<file path="src/rtl/pe_types.sv">
// Shared packet type for the processing-element edge fabric.
package pe_types;

  // Packet carried between upstream channels and the egress buffer.
  typedef struct packed {
    logic [3:0]  src;
    logic [11:0] seq;
  } packet_t;

endpackage

</file>
<file path="src/rtl/pe_rr_pick.sv">
// Combinational arbiter: round-robin from rr_ptr, or fixed priority with index 0 highest.
module pe_rr_pick #(
  parameter int NUM_IN = 4
) (
  input  logic [NUM_IN-1:0]         req,
  input  logic [$clog2(NUM_IN)-1:0] rr_ptr,
  input  logic                      rr_en,
  output logic [NUM_IN-1:0]         grant,
  output logic [$clog2(NUM_IN)-1:0] grant_idx
);

  localparam int PTR_W = $clog2(NUM_IN);

  logic [PTR_W:0]   sum_s;
  logic [PTR_W-1:0] idx_s;
  logic             found_s;

  // Scan requests from the start point (rr_ptr or 0) and pick the first active one.
  always_comb begin
    grant     = {NUM_IN{1'b0}};
    grant_idx = {PTR_W{1'b0}};
    found_s   = 1'b0;
    sum_s     = {(PTR_W+1){1'b0}};
    idx_s     = {PTR_W{1'b0}};
    for (int k = 0; k < NUM_IN; k++) begin
      if (rr_en) begin
        sum_s = {1'b0, rr_ptr} + (PTR_W+1)'(k);
      end else begin
        sum_s = (PTR_W+1)'(k);
      end
      // Wrap the scan position modulo NUM_IN (NUM_IN need not be a power of two).
      if (sum_s >= (PTR_W+1)'(NUM_IN)) begin
        sum_s = sum_s - (PTR_W+1)'(NUM_IN);
      end else begin
        sum_s = sum_s;
      end
      idx_s = sum_s[PTR_W-1:0];
      if (!found_s && req[idx_s]) begin
        found_s   = 1'b1;
        grant_idx = idx_s;
      end else begin
        found_s   = found_s;
      end
    end
    if (found_s) begin
      grant[grant_idx] = 1'b1;
    end else begin
      grant = {NUM_IN{1'b0}};
    end
  end

endmodule

</file>
<file path="src/rtl/pe_edge_arbiter.sv">
// Merges NUM_IN upstream packet channels onto one egress through a DEPTH-entry buffer.
module pe_edge_arbiter
  import pe_types::*;
#(
  parameter int NUM_IN = 4,
  parameter int DEPTH  = 4
) (
  input  logic                       clk,
  input  logic                       rst,
  input  logic                       rr_en,
  output logic [NUM_IN-1:0]          in_deq,
  input  logic [NUM_IN-1:0]          in_empty,
  input  packet_t                    in_rdata [NUM_IN],
  input  logic                       out_deq,
  output logic                       out_empty,
  output packet_t                    out_rdata,
  output logic [$clog2(DEPTH+1)-1:0] occupancy
);

  localparam int PTR_W = $clog2(NUM_IN);
  localparam int AW    = $clog2(DEPTH);
  localparam int OCC_W = $clog2(DEPTH+1);

  logic [NUM_IN-1:0] req_s;
  logic [NUM_IN-1:0] grant_s;
  logic [PTR_W-1:0]  grant_idx_s;
  logic [PTR_W-1:0]  rr_ptr_r;
  logic              can_push_s;
  logic              push_s;
  logic              pop_s;

  packet_t           mem_r [DEPTH];
  logic [AW-1:0]     wr_ptr_r;
  logic [AW-1:0]     rd_ptr_r;
  logic [OCC_W-1:0]  occ_r;

  // Requests are only offered when the buffer had room at cycle start and reset is low;
  // a same-cycle pop deliberately does not open a slot for this cycle's grant.
  always_comb begin
    can_push_s = 1'b0;
    req_s      = {NUM_IN{1'b0}};
    if (!rst && (occ_r < OCC_W'(DEPTH))) begin
      can_push_s = 1'b1;
      req_s      = ~in_empty;
    end else begin
      can_push_s = 1'b0;
      req_s      = {NUM_IN{1'b0}};
    end
    push_s = |grant_s;
    pop_s  = out_deq && (occ_r != {OCC_W{1'b0}});
  end

  pe_rr_pick #(
    .NUM_IN (NUM_IN)
  ) u_pick (
    .req       (req_s),
    .rr_ptr    (rr_ptr_r),
    .rr_en     (rr_en),
    .grant     (grant_s),
    .grant_idx (grant_idx_s)
  );

  // Round-robin pointer advances past the granted channel; it holds in fixed-priority mode.
  always_ff @(posedge clk) begin
    if (rst) begin
      rr_ptr_r <= {PTR_W{1'b0}};
    end else if (push_s && rr_en) begin
      if (grant_idx_s == PTR_W'(NUM_IN-1)) begin
        rr_ptr_r <= {PTR_W{1'b0}};
      end else begin
        rr_ptr_r <= grant_idx_s + PTR_W'(1);
      end
    end else begin
      rr_ptr_r <= rr_ptr_r;
    end
  end

  // Buffer pointers and occupancy; pointers wrap naturally since DEPTH is a power of two.
  always_ff @(posedge clk) begin
    if (rst) begin
      wr_ptr_r <= {AW{1'b0}};
      rd_ptr_r <= {AW{1'b0}};
      occ_r    <= {OCC_W{1'b0}};
    end else begin
      if (push_s) begin
        wr_ptr_r <= wr_ptr_r + AW'(1);
      end else begin
        wr_ptr_r <= wr_ptr_r;
      end
      if (pop_s) begin
        rd_ptr_r <= rd_ptr_r + AW'(1);
      end else begin
        rd_ptr_r <= rd_ptr_r;
      end
      case ({push_s, pop_s})
        2'b10:   occ_r <= occ_r + OCC_W'(1);
        2'b01:   occ_r <= occ_r - OCC_W'(1);
        default: occ_r <= occ_r;
      endcase
    end
  end

  // Storage array is not reset; entries are only read after being written.
  always_ff @(posedge clk) begin
    if (push_s) begin
      mem_r[wr_ptr_r] <= in_rdata[grant_idx_s];
    end else begin
      mem_r[wr_ptr_r] <= mem_r[wr_ptr_r];
    end
  end

  assign in_deq    = grant_s;
  assign out_empty = (occ_r == {OCC_W{1'b0}});
  assign out_rdata = mem_r[rd_ptr_r];
  assign occupancy = occ_r;

endmodule
</file>
<file path="config.mk">
export PLATFORM = asap7
export DESIGN_NAME = pe_edge_arbiter
export DESIGN_NICKNAME = d
export VERILOG_FILES = /design/src/rtl/pe_types.sv /design/src/rtl/pe_rr_pick.sv /design/src/rtl/pe_edge_arbiter.sv
export SDC_FILE = /design/constraint.sdc
export NUM_CORES = 1
export LEC_CHECK = 0
export BUFFER_PORTS_ARGS = -buffer_cell BUFx2_ASAP7_75t_R
export CAP_MARGIN = 20
export CORE_UTILIZATION = 35
export CORNER = WC
export CTS_CLUSTER_DIAMETER = 15
export DETAILED_ROUTE_END_ITERATION = 10
export GPL_TIMING_DRIVEN = 0
export PLACE_DENSITY_LB_ADDON = 0.08
export SLEW_MARGIN = 5
export SYNTH_ARGS = -nofsm -noshare
export SYNTH_HDL_FRONTEND = slang
export SYNTH_SLANG_ARGS = --single-unit
</file>
<file path="constraint.sdc">
# times in ps, capacitances in fF
create_clock -name clk -period 1390 [get_ports clk]
set_input_delay 208.5 -clock clk [delete_from_list [all_inputs] [get_ports clk]]
set_output_delay 208.5 -clock clk [all_outputs]
set_load 5 [all_outputs]
</file>
<file path="asap7_excerpts/config.mk">
# From asap7/config.mk (excerpt)
# The design's config.mk overrides what is set with ?=.
export DONT_USE_CELLS          = *x1p*_ASAP7* *xp*_ASAP7*
export DONT_USE_CELLS          += SDF* ICG*
export IO_PLACER_H             ?= M4
export IO_PLACER_V             ?= M5
export MIN_ROUTING_LAYER       ?= M2
export MIN_CLK_ROUTING_LAYER   ?= M4
export MAX_ROUTING_LAYER       ?= M7
</file>
<file path="asap7_excerpts/tech.lef">
# From asap7/lef/asap7_tech_1x_201209.lef (excerpt)
LAYER M2
  TYPE ROUTING ;
  DIRECTION HORIZONTAL ;
  WIDTH 0.018 ;
  PITCH 0.045 0.036 ;
END M2
LAYER M3
  TYPE ROUTING ;
  DIRECTION VERTICAL ;
  PITCH 0.036 ;
  WIDTH 0.018 ;
END M3
LAYER M4
  TYPE ROUTING ;
  DIRECTION HORIZONTAL ;
  PITCH 0.048 ;
  WIDTH 0.024 ;
END M4
LAYER M5
  TYPE ROUTING ;
  DIRECTION VERTICAL ;
  PITCH 0.048 ;
  WIDTH 0.024 ;
END M5
LAYER M6
  TYPE ROUTING ;
  DIRECTION HORIZONTAL ;
  PITCH 0.064 ;
  WIDTH 0.032 ;
END M6
LAYER M7
  TYPE ROUTING ;
  DIRECTION VERTICAL ;
  PITCH 0.064 ;
  WIDTH 0.032 ;
  TYPE ROUTING ;
  DIRECTION VERTICAL ;
END M7
# From asap7/lef/asap7sc7p5t_28_R_1x_220121a.lef (excerpt)
SITE asap7sc7p5t
  CLASS CORE ;
  SIZE 0.054 BY 0.270 ;
END asap7sc7p5t
</file>
<file path="asap7_excerpts/setRC.tcl">
# From asap7/setRC.tcl (excerpt)
# Resistance in kohm and capacitance in fF, per um of wire. Final timing uses extracted values instead.
set_layer_rc -layer M2 -resistance 4.62311E-02 -capacitance 1.84542E-01
set_layer_rc -layer M3 -resistance 3.63251E-02 -capacitance 1.53955E-01
set_layer_rc -layer M4 -resistance 2.03083E-02 -capacitance 1.89434E-01
set_layer_rc -layer M5 -resistance 1.93005E-02 -capacitance 1.71593E-01
set_layer_rc -layer M6 -resistance 1.18619E-02 -capacitance 1.76146E-01
set_layer_rc -layer M7 -resistance 1.25311E-02 -capacitance 1.47030E-01
set_wire_rc -signal -resistance 3.23151E-02 -capacitance 1.73323E-01
set_wire_rc -clock -resistance 5.13971E-02 -capacitance 1.44549E-01
</file>
<file path="asap7_excerpts/cells.lib">
/* Excerpt of the cell library that the flow read, with its values unchanged. Cells: for some kinds
   of gate, the type with the most total area after synthesis of run 1. It also covers part of the
   worst setup path after layout of run 1. Delay tables are given for some arcs of that path. The
   other tables are samples, cut to their first index points. All files have the units and
   conditions of the first. Everything else is left out. */
/* asap7/lib/NLDM/asap7sc7p5t_AO_RVT_SS_nldm_211120.lib.gz */
library (asap7sc7p5t_AO_RVT_SS_nldm_211120) {
  delay_model : table_lookup;
  capacitive_load_unit (1,ff);
  leakage_power_unit : "1pW";
  time_unit : "1ps";
  voltage_unit : "1V";
  nom_temperature : 100;
  nom_voltage : 0.63;
  operating_conditions (PVT_0P63V_100C) {
    process : 1;
    temperature : 100;
    voltage : 0.63;
  }
  lu_table_template (delay_template_7x7_x1) {
    variable_1 : input_net_transition;
    variable_2 : total_output_net_capacitance;
  }
  power_lut_template (power_template_7x7_x1) {
    variable_1 : input_transition_time;
    variable_2 : total_output_net_capacitance;
  }
  cell (AO21x1_ASAP7_75t_R) {
    area : 0.08748;
    pin (Y) {
      direction : output;
      function : "(A1 * A2) + (B)";
      timing () {
        related_pin : "A2";
        timing_sense : positive_unate;
        timing_type : combinational;
        cell_rise (delay_template_7x7_x1) {
          index_1 ("5, 10, 20, 40, 80, 160, 320");
          index_2 ("0.72, 1.44, 2.88, 5.76, 11.52, 23.04, 46.08");
          values ( \
            "24.4655, 29.6977, 39.3113, 57.8986, 94.7772, 168.357, 315.449", \
            "25.9485, 31.1672, 40.7861, 59.387, 96.265, 169.87, 316.949", \
            "29.2245, 34.4322, 44.0687, 62.605, 99.4946, 173.092, 320.203", \
            "34.8006, 40.0565, 49.6817, 68.3356, 105.252, 178.875, 325.962", \
            "42.3147, 47.6701, 57.4692, 76.366, 113.337, 186.941, 334.056", \
            "53.1456, 58.6693, 68.5221, 87.3676, 124.479, 198.424, 345.4", \
            "67.5889, 73.6681, 83.787, 102.76, 139.896, 213.751, 361.178" \
          );
        }
      }
    }
    pin (A1) {
      direction : input;
      capacitance : 0.514506;
    }
    pin (A2) {
      direction : input;
      capacitance : 0.528252;
    }
    pin (B) {
      direction : input;
      capacitance : 0.529141;
    }
  }
  cell (AO222x2_ASAP7_75t_R) {
    area : 0.17496;
    leakage_power () {
      value : 2685.17;
    }
    pin (Y) {
      direction : output;
      function : "(A1 * A2) + (B1 * B2) + (C1 * C2)";
      internal_power () {
        related_pin : "C2";
        when : "(!A1 * !A2 * !B1 * !B2 * C1)";
        rise_power (power_template_7x7_x1) {
          index_1 ("5, 10");
          index_2 ("1.44, 2.88, 5.76");
          values ( \
            "0.136558, 0.141314, 0.146755", \
            "0.135495, 0.140337, 0.145768" \
          );
        }
      }
    }
    pin (A1) {
      direction : input;
      capacitance : 0.505873;
    }
    pin (A2) {
      direction : input;
      capacitance : 0.476042;
    }
    pin (B1) {
      direction : input;
      capacitance : 0.502801;
    }
    pin (B2) {
      direction : input;
      capacitance : 0.460242;
    }
    pin (C1) {
      direction : input;
      capacitance : 0.547447;
    }
    pin (C2) {
      direction : input;
      capacitance : 0.504078;
    }
  }
}
/* asap7/lib/NLDM/asap7sc7p5t_INVBUF_RVT_SS_nldm_220122.lib.gz */
library (asap7sc7p5t_INVBUF_RVT_SS_nldm_211120) {
  lu_table_template (delay_template_7x7_x1) {
    variable_1 : input_net_transition;
    variable_2 : total_output_net_capacitance;
  }
  cell (BUFx3_ASAP7_75t_R) {
    area : 0.08748;
    pin (Y) {
      direction : output;
      function : "A";
      timing () {
        related_pin : "A";
        timing_sense : positive_unate;
        timing_type : combinational;
        cell_fall (delay_template_7x7_x1) {
          index_1 ("5, 10, 20, 40, 80, 160, 320");
          index_2 ("1.44, 2.88, 5.76, 11.52, 23.04, 46.08, 92.16");
          values ( \
            "24.8193, 28.1881, 33.8516, 43.8214, 62.7618, 100.097, 174.548", \
            "26.432, 29.8185, 35.4588, 45.4512, 64.3912, 101.754, 176.216", \
            "30.0864, 33.4763, 39.1304, 49.1311, 68.0859, 105.434, 179.877", \
            "37.0392, 40.4033, 46.0787, 56.0753, 74.8951, 112.239, 186.67", \
            "47.6339, 51.3206, 57.2445, 67.4644, 86.3942, 123.388, 197.774", \
            "61.529, 65.5229, 72.0153, 82.5057, 101.724, 138.992, 212.794", \
            "79.2514, 83.8899, 91.0093, 102.165, 121.673, 158.937, 233.361" \
          );
        }
      }
    }
    pin (A) {
      direction : input;
      capacitance : 0.587707;
    }
  }
  cell (INVx1_ASAP7_75t_R) {
    area : 0.04374;
    leakage_power () {
      value : 707.158;
    }
    pin (Y) {
      direction : output;
      function : "!A";
    }
    pin (A) {
      direction : input;
      capacitance : 0.578766;
    }
  }
}
/* asap7/lib/NLDM/asap7sc7p5t_SEQ_RVT_SS_nldm_220123.lib */
library (asap7sc7p5t_SEQ_RVT_SS_nldm_220123) {
  power_lut_template (passive_power_template_7x1) {
    variable_1 : input_transition_time;
  }
  cell (DFFHQNx1_ASAP7_75t_R) {
    area : 0.2916;
    leakage_power () {
      value : 3148.24;
    }
    pin (QN) {
      direction : output;
      function : "IQN";
    }
    pin (CLK) {
      direction : input;
      capacitance : 0.446638;
      internal_power () {
        when : "(!D * !QN)";
        fall_power (passive_power_template_7x1) {
          index_1 ("5, 10, 20");
          values ( \
            "0.451302, 0.449199, 0.445102" \
          );
        }
      }
    }
    pin (D) {
      direction : input;
      capacitance : 0.524726;
    }
    ff (IQN,IQNN) {
      clocked_on : "CLK";
      next_state : "!D";
    }
  }
}
/* asap7/lib/NLDM/asap7sc7p5t_SIMPLE_RVT_SS_nldm_211120.lib.gz */
library (asap7sc7p5t_SIMPLE_RVT_SS_nldm_211120) {
  lu_table_template (delay_template_7x7_x1) {
    variable_1 : input_net_transition;
    variable_2 : total_output_net_capacitance;
  }
  cell (AND2x2_ASAP7_75t_R) {
    area : 0.08748;
    leakage_power () {
      value : 2258.46;
    }
    pin (Y) {
      direction : output;
      function : "(A * B)";
      timing () {
        related_pin : "B";
        timing_sense : positive_unate;
        timing_type : combinational;
        cell_fall (delay_template_7x7_x1) {
          index_1 ("5, 10, 20, 40, 80, 160, 320");
          index_2 ("1.44, 2.88, 5.76, 11.52, 23.04, 46.08, 92.16");
          values ( \
            "28.4799, 33.1928, 41.1152, 55.6228, 83.7529, 139.663, 251.243", \
            "30.1334, 34.8366, 42.7967, 57.3146, 85.4659, 141.352, 252.937", \
            "33.7086, 38.4094, 46.3877, 60.9097, 89.1309, 145.002, 256.54", \
            "40.9098, 45.5245, 53.4123, 67.8477, 96.0312, 151.862, 263.44", \
            "52.0512, 57.0897, 65.2995, 79.9126, 107.983, 163.351, 274.894", \
            "67.3305, 72.7524, 81.4372, 96.4364, 124.595, 180.207, 290.629", \
            "87.5312, 93.6967, 103.125, 118.586, 147.11, 203.057, 314.595" \
          );
        }
      }
    }
    pin (A) {
      direction : input;
      capacitance : 0.447496;
    }
    pin (B) {
      direction : input;
      capacitance : 0.490388;
    }
  }
  cell (NOR2x1_ASAP7_75t_R) {
    area : 0.08748;
    leakage_power () {
      value : 1352.53;
    }
    pin (Y) {
      direction : output;
      function : "(!A * !B)";
    }
    pin (A) {
      direction : input;
      capacitance : 0.940205;
    }
    pin (B) {
      direction : input;
      capacitance : 0.955654;
    }
  }
}
</file>
# --- Word-level counts from Yosys, hierarchy flattened ---
# Memories as Yosys holds them, arrays and structs flattened. A register that Yosys moved wholly into a read port is not among the register bits.
# Index checks and enable logic that the tools add are counted.
word_totals:
  romBits: 0
  register_bits: 9
  input_bits: 72
  ram_bits: 64
  latchBits: 0
  word_cells: 91
  output_inout_bits: 24
  n_memories: 1
mem_list:
  columns: ["memory", "depth", "word_bits", "rd", "rd_clocked_by_memory_dff", "write_ports", "line_no", "text"]
  rows:
  - ["mem_r", 4, 16, 1, 1, 1, "pe_edge_arbiter.sv:32", "packet_t mem_r [DEPTH];"]
op_classes:
  magnitude_cmp: 12
  reduce_logical: 16
  div: 0
  add_sub_neg: 12
  eq_ne: 4
  mux: 39
  n_mul: 0
  n_bitwise: 3
  n_shift: 0
ops:
  columns: ["op", "n"]
  rows:
  - ["2-to-1 mux 16 bit", 3]
  - ["binary-select mux 16 bit (select 2 bit)", 1]
  - ["2-to-1 mux 2 bit", 12]
  - ["less-than comparator 2 x 3 -> 1 bit (second input constant)", 5]
  - [">= comparator 3 bit (second input constant)", 4]
  - ["2-to-1 mux 1 bit", 12]
  - ["2-to-1 mux 3 bit", 3]
  - ["binary-select mux 1 bit (select 2 bit)", 4]
  - ["2-to-1 mux 4 bit", 2]
  - ["subtractor 2 x 1 -> 2 bit (second input constant)", 4]
  - ["logical AND 1 bit", 7]
  - ["adder 2 x 1 -> 2 bit (second input constant)", 3]
  - ["adder 2 x 2 -> 3 bit (second input constant)", 2]
  - ["case mux 3 bit (2 select lines)", 1]
  - ["== test 2 bit (second input constant)", 2]
  - ["logical NOT 1 bit", 4]
  - ["NOT 4 bit", 1]
  - ["OR reduction 4 bit", 1]
  - ["adder 2 x 1 -> 3 bit (second input constant)", 1]
  - ["adder 3 x 1 -> 3 bit (second input constant)", 1]
  - [">= comparator 2 x 3 -> 1 bit (second input constant)", 1]
  - ["logical NOT 3 bit", 1]
  - ["less-than comparator 3 bit (second input constant)", 1]
  - ["NOT 2 -> 3 bit", 1]
  - ["other kinds (9)", 9]

# --- Depth between registers and ports, before layout ---
# Gate-level depths: netlist of run 1.
logic_depth:
  depth_word: 24
  depth_mapped: 11
  depth_no_buf: 8

# --- Cells and area by module ---
# A second synthesis of run 1 with hierarchy kept.
hier_totals:
  hier_cells: 576
  hier_area_um2: 67.622
modules_own_cells:
  columns: ["module", "n_inst", "cells_per_inst", "seq_area_each_um2", "area_each_um2"]
  rows:
  - ["pe_edge_arbiter", 1, 523, 21.870, 62.169]
  - ["pe_rr_pick", 1, 53, 0.000, 5.453]

# --- Worst setup path after synthesis of run 1 ---
# Ideal clock, no wire load.
synth_timing:
  path_type: "input to output"
  start: "input port rst"
  end: "output port in_deq[0]"
  path_stages: 9
  path_slack_ps: 592.6
  t_arrival_ps: 588.9
  cell_sequence: "BUFx6f -> INVx2 -> AND2x2 -> AND4x2 -> OR4x1 -> AOI221x1 -> BUFx6f -> OR3x1 -> INVx1"
synth_between:
  elab_chain_len: 20
synth_rtl:
  columns: ["element", "line_no", "text"]
  rows:
  - ["start: declaration", "pe_edge_arbiter.sv:9", "input logic rst,"]
  - ["logical NOT 1 bit (*)", "pe_edge_arbiter.sv:42", "if (!rst && (occ_r < OCC_W'(DEPTH))) begin"]
  - ["logical AND 1 bit (*)", "pe_edge_arbiter.sv:42", null]
  - ["2-to-1 mux 4 bit (*)", "pe_edge_arbiter.sv:42", null]
  - ["binary-select mux 1 bit (select 2 bit)", "pe_rr_pick.sv:38", "if (!found_s && req[idx_s]) begin"]
  - ["2-to-1 mux 1 bit (implied by the code)", "pe_rr_pick.sv:38", null]
  - ["2-to-1 mux 1 bit", "pe_rr_pick.sv:38", null]
  - ["logical NOT 1 bit", "pe_rr_pick.sv:38", null]
  - ["logical AND 1 bit", "pe_rr_pick.sv:38", null]
  - ["[4 not listed]", null, null]
  - ["logical NOT 1 bit", "pe_rr_pick.sv:38", null]
  - ["logical AND 1 bit", "pe_rr_pick.sv:38", null]
  - ["2-to-1 mux 2 bit", "pe_rr_pick.sv:38", null]
  - ["less-than comparator 2 x 3 -> 1 bit (implied by the code) / >= comparator 2 x 1 -> 1 bit (equally long branches)", "pe_rr_pick.sv:46", "grant[grant_idx] = 1'b1;"]
  - ["logical AND 1 bit (implied by the code)", "pe_rr_pick.sv:46", null]
  - ["2-to-1 mux 1 bit (implied by the code)", "pe_rr_pick.sv:46", null]
  - ["demux 1 bit (select 2 bit)", "pe_rr_pick.sv:46", null]
  - ["2-to-1 mux 4 bit (*)", "pe_rr_pick.sv:45", "if (found_s) begin"]
  - ["end: declaration", "pe_edge_arbiter.sv:11", "output logic [NUM_IN-1:0] in_deq,"]
# Every way passes the cells marked *; elsewhere a longest branch is shown, timed or not. The select of a mux whose other input is x is not followed.

# --- Final worst setup path of run 1 ---
layout_timing:
  start: "input port rr_en"
  end: "output port in_deq[2]"
layout_between:
  elab_chain_len: 20
layout_rtl:
  columns: ["element", "line_no", "text"]
  rows:
  - ["start: declaration", "pe_edge_arbiter.sv:10", "input logic rr_en,"]
  - ["2-to-1 mux 2 bit", "pe_rr_pick.sv:26", "if (rr_en) begin"]
  - [">= comparator 2 x 3 -> 1 bit / subtractor 2 x 1 -> 2 bit (equally long branches)", "pe_rr_pick.sv:32, pe_rr_pick.sv:33", null]
  - ["2-to-1 mux 2 bit", "pe_rr_pick.sv:32", "if (sum_s >= (PTR_W+1)'(NUM_IN)) begin"]
  - ["binary-select mux 1 bit (select 2 bit)", "pe_rr_pick.sv:38", null]
  - ["2-to-1 mux 1 bit (implied by the code)", "pe_rr_pick.sv:38", null]
  - ["2-to-1 mux 1 bit", "pe_rr_pick.sv:38", null]
  - ["logical NOT 1 bit", "pe_rr_pick.sv:38", null]
  - ["logical AND 1 bit", "pe_rr_pick.sv:38", null]
  - ["[4 not listed]", null, null]
  - ["logical NOT 1 bit", "pe_rr_pick.sv:38", null]
  - ["logical AND 1 bit", "pe_rr_pick.sv:38", null]
  - ["2-to-1 mux 2 bit", "pe_rr_pick.sv:38", null]
  - ["less-than comparator 2 x 3 -> 1 bit (implied by the code) / >= comparator 2 x 1 -> 1 bit (equally long branches)", "pe_rr_pick.sv:46", null]
  - ["logical AND 1 bit (implied by the code)", "pe_rr_pick.sv:46", null]
  - ["2-to-1 mux 1 bit (implied by the code)", "pe_rr_pick.sv:46", null]
  - ["demux 1 bit (select 2 bit)", "pe_rr_pick.sv:46", null]
  - ["2-to-1 mux 4 bit (*)", "pe_rr_pick.sv:45", null]
# Marks and branches as above.

# --- Cells and area after synthesis of run 1, for the excerpt's cell types ---
synth_cell_usage:
  columns: ["cell_type", "n", "area_um2"]
  rows:
  - ["DFFHQNx1", 75, 21.870]
  - ["AO222x2", 64, 11.197]
  - ["AO21x1", 72, 6.299]
  - ["AND2x2", 38, 3.324]
  - ["INVx1", 75, 3.280]
  - ["NOR2x1", 26, 2.274]
  - ["BUFx3", 2, 0.175]
  - ["types not in the excerpt (25)", 134, 14.186]
  - ["total", 486, 62.607]

# --- Slew, load and delay along the final worst setup path of run 1 ---
# With extracted wires. A load is pins plus wire; the timer also models wire resistance, so a delay can differ from the table's value at that load.
layout_launch:
  path_type: "input to output"
  input_arrival_ps: 208.5
layout_path_arcs:
  columns: ["cell_type", "pins", "edges", "wire_delay_in_ps", "input_slew_ps", "fanout", "output_load_fF", "cell_delay_ps"]
  rows:
  - ["BUFx2", "A to Y", "rise to rise", 0.0, 0.1, 4, 3.91, 31.2]
  - ["BUFx3", "A to Y", "rise to rise", 0.3, 34.5, 10, 7.66, 46.1]
  - ["AO21x1", "A2 to Y", "rise to rise", 1.0, 43.9, 1, 0.86, 36.5]
  - ["AOI211x1", "A2 to Y", "rise to fall", 0.0, 19.8, 3, 2.50, 41.3]
  - ["OR4x1", "B to Y", "fall to fall", 0.1, 63.1, 2, 1.46, 71.2]
  - ["AO221x1", "A2 to Y", "fall to fall", 0.1, 30.8, 1, 0.52, 48.6]
  - ["BUFx2", "A to Y", "fall to fall", 0.0, 16.8, 8, 5.13, 42.5]
  - ["BUFx3", "A to Y", "fall to fall", 0.3, 34.0, 10, 9.28, 49.0]
  - ["AND2x2", "B to Y", "fall to fall", 0.9, 41.1, 2, 1.63, 41.8]
  - ["BUFx2", "A to Y", "fall to fall", 0.1, 17.3, 1, 5.18, 42.6]
layout_path_end:
  t_arrival_ps: 662.9
  required_time_ps: 1181.5
  path_slack_ps: 518.6

==> impl_metrics.ini, run 1 <==
[routing]
drt_first_pass_iters = 4
drt-vias-per-instance = 7.44
first_iter_violations = 129
routed_wl_um = 1740
num_vias = 5154
ant_nets = 0
drc = 0
wl_per_cell_um = 2.51

[sta]
setup_violations = 0
rsz0062_at_grt = no
final.setup.worst_slack_ps = 519
max_clock_freq_ghz = 1.15
worst_slew_pin_slew_ps = 146
post-route-period-util_pct = 62.7
hold_viol = 0
drv_slew = 0
finClkSkew_ps = 6.99
slew_headroom_pct = 54.3
fin_tns_setup_ps = 0
fin_crit_ps = 871

[clock_network]
clock_latency_ps = 94
postCtsSetupRepairBufs = 0
clk_pin_slew_worst_paths_ps = 34
cts_resized = 0
tritoncts = done
clockRootBuffer = BUFx4
htreeDepth = 3
clock_sinks = 75
ctsHoldBuffers = 0
clockBufferDepth = 2
cts_buffers = 9

[global_route]
grt_usage_pct = 9.09
grt_pass1_vias = 4726
grt-ovfl-total = 0
grt_max_degree = 13
grt_pass1_wl_um = 2570

[placement]
dpl_worst_slack_ps = 518
hpwlAfterDp_um = 1240
postPlaceCellArea_sq_um = 72.2
gp_congestion = 0.568
io_buffers = 93

[synth]
synthSimpleGateAreaFrac_pct = 17.6
synthArstFlopShare_pct = 0
synth_cells = 486
synth_comb_area_leader = compound AO/OA/AOI/OAI gates
ys_types = 32
avgSynthCellArea_sq_um = 0.129
synthesis.nets = 558
ys_ff_latch = 75
syn-cell-area_sq_um = 62.6
synth_compound_area_share_pct = 35.0
synth-xor-area-share_pct = 1.82
synth_ff_type = DFFHQNx1
synth_warnings = 1
synthAdderAreaFrac_pct = 0
yosysSeqAreaShare_pct = 34.9

[final_layout]
finalInstanceArea_sq_um = 74.6
ff_latch_area_sq_um = 21.9
multi_input_area_sq_um = 34.1
final_common_cell = BUFx2
syn_to_final_growth_pct = 19.1
fillers = 930
nNetsFinal = 662
final_layout_size_suffix_gt1_share_pct = 49.6
fin_util_pct = 42.3
final_cell_mix = BUFx2, INVx1, DFFHQNx1, AO21x1, AO222x2
n_antenna_cell = 0

[die]
die_w_um = 15.4
io_pins = 96
core_area_sq_um = 176
dieArea_sq_um = 236
rows = 49
die_h_um = 15.4
start_util_pct = 35.5

[power]
powerDensity_nw_per_um2 = 3370
p_leak_uw = 0.900
ir_worst_vdd_mv = 0.672
total_power_uw = 251

[worst_setup_path]
cp.required_ps = 1182
critical_path_class = primary input to primary output
cp_common_cell = BUFx2
crit_arrival_ps = 663
worstPathCellList = BUFx2, BUFx3, AO21x1, AOI211x1, OR4x1, AO221x1, BUFx2, BUFx3, AND2x2, BUFx2
cpMaxStageDelayCell = OR4x1
max_stage_delay_ps = 71
critPathCaptureType = primary output
crit_path_max_fanout = 10
start_kind = primary input

[run_status]
status = completed

[job]
maxCapViolations = 0

[worst_hold_path]
min_path_type = flip-flop to flip-flop
==> where the power goes <==
part / switching, uW / internal, uW
logic: 53.3 / 57.7
registers: 10.9 / 85.7
clock network: 18.0 / 25.1
==> layer usage <==
| metal | part of all wire [%] | GRT usage (%) | routed length [um] |
|---|---|---|---|
| M7 | 0 | 0 | 0 |
| M6 | 0 | 0 | 0 |
| M5 | 3.5 | 2.82 | 61 |
| M4 | 9.2 | 2.91 | 160 |
| M3 | 46 | 17.5 | 794 |
| M2 | 42 | 21.1 | 726 |
==> layout make-up <==
type	count	area share, %
plain buffers	38	4.24
clock buffers	15	3.03
clock inverters	1	0.0978
inverters	79	4.71
multi-input cells	294	45.7
flip-flops and latches	75	29.3
well taps	98	3.83
repair buffers	93	9.09
==> state kept, by name, summed over array words and instances, names as in the netlist, named ones only <==
register	flops
rd_ptr_r	2
mem_r	64
rr_ptr_r	2
wr_ptr_r	2
occupancy	3
==> cell usage after synthesis, types with 2 or more instances <==
master,n,share of area [%]
INVx1,75,5.2
BUFx3,2,0.28
AOI21x1,4,0.75
AND2x2,38,5.3
AO21x1,72,10
DFFHQNx1,75,35
OR2x2,2,0.28
AND2x4,11,2.6
BUFx2,31,3.6
AND3x1,8,1.1
NOR2x1,26,3.6
AO221x1,2,0.47
OA211x2,17,3.2
BUFx6f,5,1.2
AO222x2,64,18
OR4x1,2,0.33
INVx2,4,0.37
OA21x2,2,0.33
XNOR2x2,6,1.5
OR3x1,7,0.98
OAI21x1,2,0.37
NAND2x1,21,2.9
==> final timing paths <==
check	from	to	slack, ps	depth (start not counted)
min	rd_ptr_r[1]	flip-flop	106	2
max reg2reg	occupancy[2]	mem_r[1][5]	797	9
max	rr_en	in_deq[2]	519	10
min reg2reg	rd_ptr_r[1]	flip-flop	106	2
==> worst max-delay path, delay by kind of cell <==
family / cells / cell delay, ps
AOI/OAI and AO/OA: 3 / 126
buffers and inverters: 5 / 211
and+or+nand+nor: 2 / 113
==> cell families (layout without fill, tap and decap cells) <==
| family | Yosys count | after routing |
|---|---|---|
| flip-flops | 75 | 75 |
| buffers and inverters | 117 | 226 |
| AO/OA/AOI/OAI | 170 | 170 |
| AND/OR/NAND/NOR | 117 | 117 |
| XOR/XNOR | 7 | 7 |
==> per-stage QoR <==
step / hold WS [ps] / instances
final: 106 / 693
after detailed placement: 106 / 677
after floorplan: 102 / 486
after CTS: 106 / 693
after global placement: 105 / 677
after global routing: 109 / 693
(Power assumes the default switching activity.)
==> run 2, diff against run 1 <==
clock period = 750 ps   (was 1390 ps; I/O delays follow)
==> impl_metrics.ini, run 2 (synthesis results as in run 1) <==
[sta]
slew_headroom_pct = 65.2
worst_slew_pin_slew_ps = 111
rsz0062_at_grt = no
post-route-period-util_pct = 96.1
fin_tns_setup_ps = 0
final.setup.worst_slack_ps = 29.2
hold_viol = 0
fin_crit_ps = 721
finClkSkew_ps = 7.21
drv_slew = 0
setup_violations = 0
max_clock_freq_ghz = 1.39

[worst_setup_path]
reg2regPathDepth = 9
start_kind = flip-flop
critPathCaptureType = primary output
r2r_slack_ps = 126
rr_startpoint = occupancy[2]
crit_arrival_ps = 608
crit_path_max_fanout = 17
r2r-end = mem_r[2][6]
cp.required_ps = 638
critical_path_class = flip-flop to primary output

[clock_network]
clockBufferDepth = 2
tritoncts = done
clk_pin_slew_worst_paths_ps = 38
clock_sinks = 75
htreeDepth = 3
clock_latency_ps = 94
ctsHoldBuffers = 0
cts_resized = 0
cts_buffers = 9
clockRootBuffer = BUFx4

[final_layout]
regMostFlops = mem_r
final_cell_mix = BUFx2, INVx1, DFFHQNx1, AO21x1, AO222x2
largest_reg_flops = 64
ff_latch_area_sq_um = 21.9
n_antenna_cell = 0
multi_input_area_sq_um = 34.1
nNetsFinal = 663
final_common_cell = BUFx2
fillers = 933
syn_to_final_growth_pct = 19.2
final_layout_size_suffix_gt1_share_pct = 49.7

[routing]
drt_first_pass_iters = 4
routed_wl_um = 1740
top_layer = M5
ant_nets = 0
num_vias = 5122
dr_wl_m3_um = 785
wl_m2_um = 724
drc = 0
dr_wl_m4_um = 165
drt-vias-per-instance = 7.38
first_iter_violations = 109
wl_per_cell_um = 2.50

[die]
core_area_sq_um = 176
rows = 49
start_util_pct = 35.5
die_w_um = 15.4
dieArea_sq_um = 236
die_h_um = 15.4
io_pins = 96

[power]
ir_worst_vdd_mv = 1.24
p_leak_uw = 0.901
powerDensity_nw_per_um2 = 6230

[job]
maxCapViolations = 0

[global_route]
grt_max_degree = 13
grt_pass1_wl_um = 2570
grt_pass1_vias = 4726
grt_usage_pct = 9.09
grt-ovfl-total = 0

[placement]
gp_congestion = 0.568
hpwlAfterDp_um = 1240
dpl_worst_slack_ps = 69.6
io_buffers = 93

[worst_hold_path]
hp-start = rst
min_to = occupancy[2]
min_path_type = primary input to flip-flop
holdPathStages = 2

[run_status]
status = completed
[run 2: cell types whose count changed in the layout (fill, tap and decap cells not counted)]
cell / change
BUFx2: +2
BUFx3: -1
[run 2: area by class of cell]
class / count / share of cell area (%)
Clock inverter: 1 / 0.0977
Clock buffer: 15 / 3.03
Inverter: 79 / 4.71
Timing Repair Buffer: 95 / 9.28
Multi-Input combinational cell: 294 / 45.6
Tap cell: 98 / 3.83
Buffer: 37 / 4.12
Sequential cell: 75 / 29.3
[run 2: report_power, final]
group          total [uW]  internal (uW)  switching [uW]
clock network        79.8           46.4            33.3
registers             179            159            20.2
logic                 206            107            98.5
total                 465            312             152
[run 2: worst max-delay path, cell delays in order, from the launching register on]
cell	delay, ps
DFFHQNx1	115
INVx2	28
OR4x1	56
OA33x2	69
AND2x2	38
AO221x1	45
BUFx2	63
AND2x2	53
BUFx2	43
[run 2: repair_timing]
action / CTS / global route
endpoints found under the hold margin: 0 / 0
setup buffers: 0 / 2
setup endpoints to repair: 0 / 3
[run 2: how the worst max path moves through the flow]
stage                             from         to  slack [ps]
after detailed placement         rr_en  in_deq[2]          70
after CTS                 occupancy[2]  in_deq[0]           6
after global placement           rr_en  in_deq[2]          73
after floorplan                    rst  in_deq[0]         145
after global routing       rr_ptr_r[0]  in_deq[2]           2
final                     occupancy[2]  in_deq[2]          29
[run 2: through the flow]
stage	instances	cell area [sq um]	total power, uW	hold slack, ps	util [%]
finish	694	74.6	465	27.3	42.3
global route	694	74.6	480	21.5	42.3
CTS	693	74.6	467	24.9	42.3
detailed placement	677	72.2	390	106	40.9
global placement	677	72.2	389	105	40.9
floorplan	486	62.6	349	102	-
[run 2: routing by layer]
metal | vias to the layer above | track usage, %
M6 | 0 | 0
M4 | 64 | 2.91
M7 | - | 0
M2 | 2752 | 21.1
M5 | 0 | 2.82
M1 | 1969 | -
M3 | 337 | 17.5
==> run 3, diff against run 2 <==
ABC_AREA = 1   (was not set)
SLEW_MARGIN = not set   (was 5)
==> impl_metrics.ini, run 3 <==
[run_status]
status = completed

[placement]
gp_congestion = 0.554
io_buffers = 95
hpwlAfterDp_um = 1360
numPlacedInstances = 791
postPlaceCellArea_sq_um = 83.5

[synth]
synthArstFlopShare_pct = 0
synth.most_common_cell = AOI21x1
synthTopCellsByCount = AOI21x1, DFFHQNx1, AO21x1, INVx1
synth_warnings = 1
avgSynthCellArea_sq_um = 0.125
synth_ff_type = DFFHQNx1
synthesis.nets = 662
synth_top_area_share_pct = 29.8
yosys-top-cells-area = DFFHQNx1, AOI21x1, AO21x1
ys_ff_latch = 75
yosysTopAreaCell = DFFHQNx1
syn-cell-area_sq_um = 73.5
synth_cells = 590
ys_types = 26
yosysSeqAreaShare_pct = 29.8

[sta]
setup_violations = 0
post-route-period-util_pct = 95.2
drv_slew = 0
finClkSkew_ps = 6.76
fin_hold_ws_ps = 59.9
max_clock_freq_ghz = 1.40
hold_viol = 0
worst_slew_pin_slew_ps = 125
rsz0062_at_grt = no
slew_headroom_pct = 60.9
fin_tns_setup_ps = 0
fin_crit_ps = 714

[worst_setup_path]
r2r_slack_ps = 140
start_kind = flip-flop
r2r-end = mem_r[1][14]
crit_path_max_fanout = 10
reg2regPathDepth = 11
cp-startpoint = rr_ptr_r[0]
rr_startpoint = rr_ptr_r[0]
cp.required_ps = 638
critPathCaptureType = primary output
worstSetupEndpoint = in_deq[2]
crit_arrival_ps = 602
critical_path_class = flip-flop to primary output

[global_route]
grt_pass1_wl_um = 2670
grt_pass1_vias = 5232
grt_max_degree = 13
grt-ovfl-total = 0
grt_usage_pct = 7.77

[die]
dieArea_sq_um = 272
io_pins = 96
rows = 53
die_w_um = 16.5
start_util_pct = 35.6
die_h_um = 16.5
core_area_sq_um = 206

[clock_network]
clock_sinks = 75
clock_latency_ps = 93
clk_pin_slew_worst_paths_ps = 37
htreeDepth = 3
tritoncts = done
cts_buffers = 9
ctsHoldBuffers = 0
clockBufferDepth = 2
clockRootBuffer = BUFx4

[routing]
dr_wl_m4_um = 132
drt_first_pass_iters = 2
routed_wl_um = 1670
wl_per_cell_um = 2.03
drc = 0
drt-vias-per-instance = 6.65
ant_nets = 0
wl_m2_um = 756
dr_wl_m3_um = 739
num_vias = 5464
first_iter_violations = 89

[worst_hold_path]
min_path_type = primary input to flip-flop
hp-start = rst

[final_layout]
n_antenna_cell = 0
finalInstanceArea_sq_um = 86.8
fillers = 1112
syn_to_final_growth_pct = 18.2
regMostFlops = mem_r
largest_reg_flops = 64
final_layout_size_suffix_gt1_share_pct = 33.2
final_cell_mix = BUFx2, AOI21x1, DFFHQNx1, AO21x1, INVx1
nNetsFinal = 783
final-instance-count-excl-fill = 822
final_common_cell = BUFx2

[power]
p_sw_share_pct = 43.5
power_frac_comb_pct = 58.0
p_seq_share_pct = 31.1
pwr-share-clk_pct = 10.9
ir_worst_vdd_mv = 1.75
p_leak_uw = 0.929
switchingPower_uw = 281
powerDensity_nw_per_um2 = 7440
intPower_uw = 364

[job]
maxCapViolations = 0
## run 3: worst min-delay path by stage
stage / cells past startpoint / slack [ps] / to
2_1_floorplan: 2 / 94 / mem_r[3][0]
3_3_place_gp: 2 / 95 / mem_r[3][3]
3_5_place_dp: 2 / 96 / mem_r[3][13]
4_1_cts: 3 / 58 / rr_ptr_r[1]
5_1_grt: 3 / 55 / rr_ptr_r[1]
6_report: 3 / 60 / rr_ptr_r[1]
## run 3: power groups by stage
stage               sequential [uW]  clock [uW]  combinational [uW]
floorplan                       202           0                 311
global placement                205           0                 368
detailed placement              205           0                 371
CTS                             201        71.4                 373
global route                    204        74.0                 396
finish                          201        70.4                 375
## run 3: worst max-delay path: stages (launching register included)
cell	delay [ps]
DFFHQNx1	94
BUFx3	40
NOR2x2	30
BUFx6f	37
OAI21x1	32
OAI21x1	33
NAND2x2	34
AND3x2	51
NOR2x2	30
INVx8	19
BUFx12f	31
NAND2x1	21
INVx1	17
BUFx3	36
## run 3: what timing repair did
action / CTS / global route
endpoints found under the setup margin: 4 / 4
setup buffers: 2 / 13
pin swaps: 1 / 4
gates resized for setup: 1 / 2
hold endpoints to repair: 0 / 0
## run 3: layout make-up
| cell class | count | area [sq um] | area share [%] |
|---|---|---|---|
| repair buffers | 110 | 8.14 | 9.37 |
| plain buffers | 39 | 3.62 | 4.16 |
| multi-input cells | 417 | 45.3 | 52.2 |
| flip-flops and latches | 75 | 21.9 | 25.2 |
| clock inverters | 2 | 0.146 | 0.168 |
| well taps | 106 | 3.09 | 3.56 |
| clock buffers | 14 | 1.87 | 2.15 |
| inverters | 59 | 2.76 | 3.17 |
## run 3: through the flow
step / total power, uW / utilization [%] / setup slack [ps]
after floorplan: 512 / - / 103
after global placement: 572 / 40.5 / 6.30
after detailed placement: 576 / 40.5 / 7.26
after CTS: 645 / 41.5 / 1.04
after global routing: 674 / 42.1 / 4.28
final: 646 / 42.1 / 35.8
## run 3: cell families after synthesis
logic type             count (synthesis)  share of synthesized area [%]
AOI/OAI and AO/OA                    253                           37.1
buffers and inverters                 98                           8.67
DFF                                   75                           29.8
and+or+nand+nor                      164                           24.4
## run 3: per-layer routing
| metal | up-vias | global-route usage [%] | share of wire (%) |
|---|---|---|---|
| M1 | 2220 | - | - |
| M2 | 2969 | 19.6 | 45 |
| M3 | 233 | 14.0 | 44 |
| M4 | 42 | 2.48 | 7.9 |
| M5 | 0 | 1.99 | 2.5 |
| M6 | 0 | 0 | 0 |
| M7 | - | 0 | 0 |
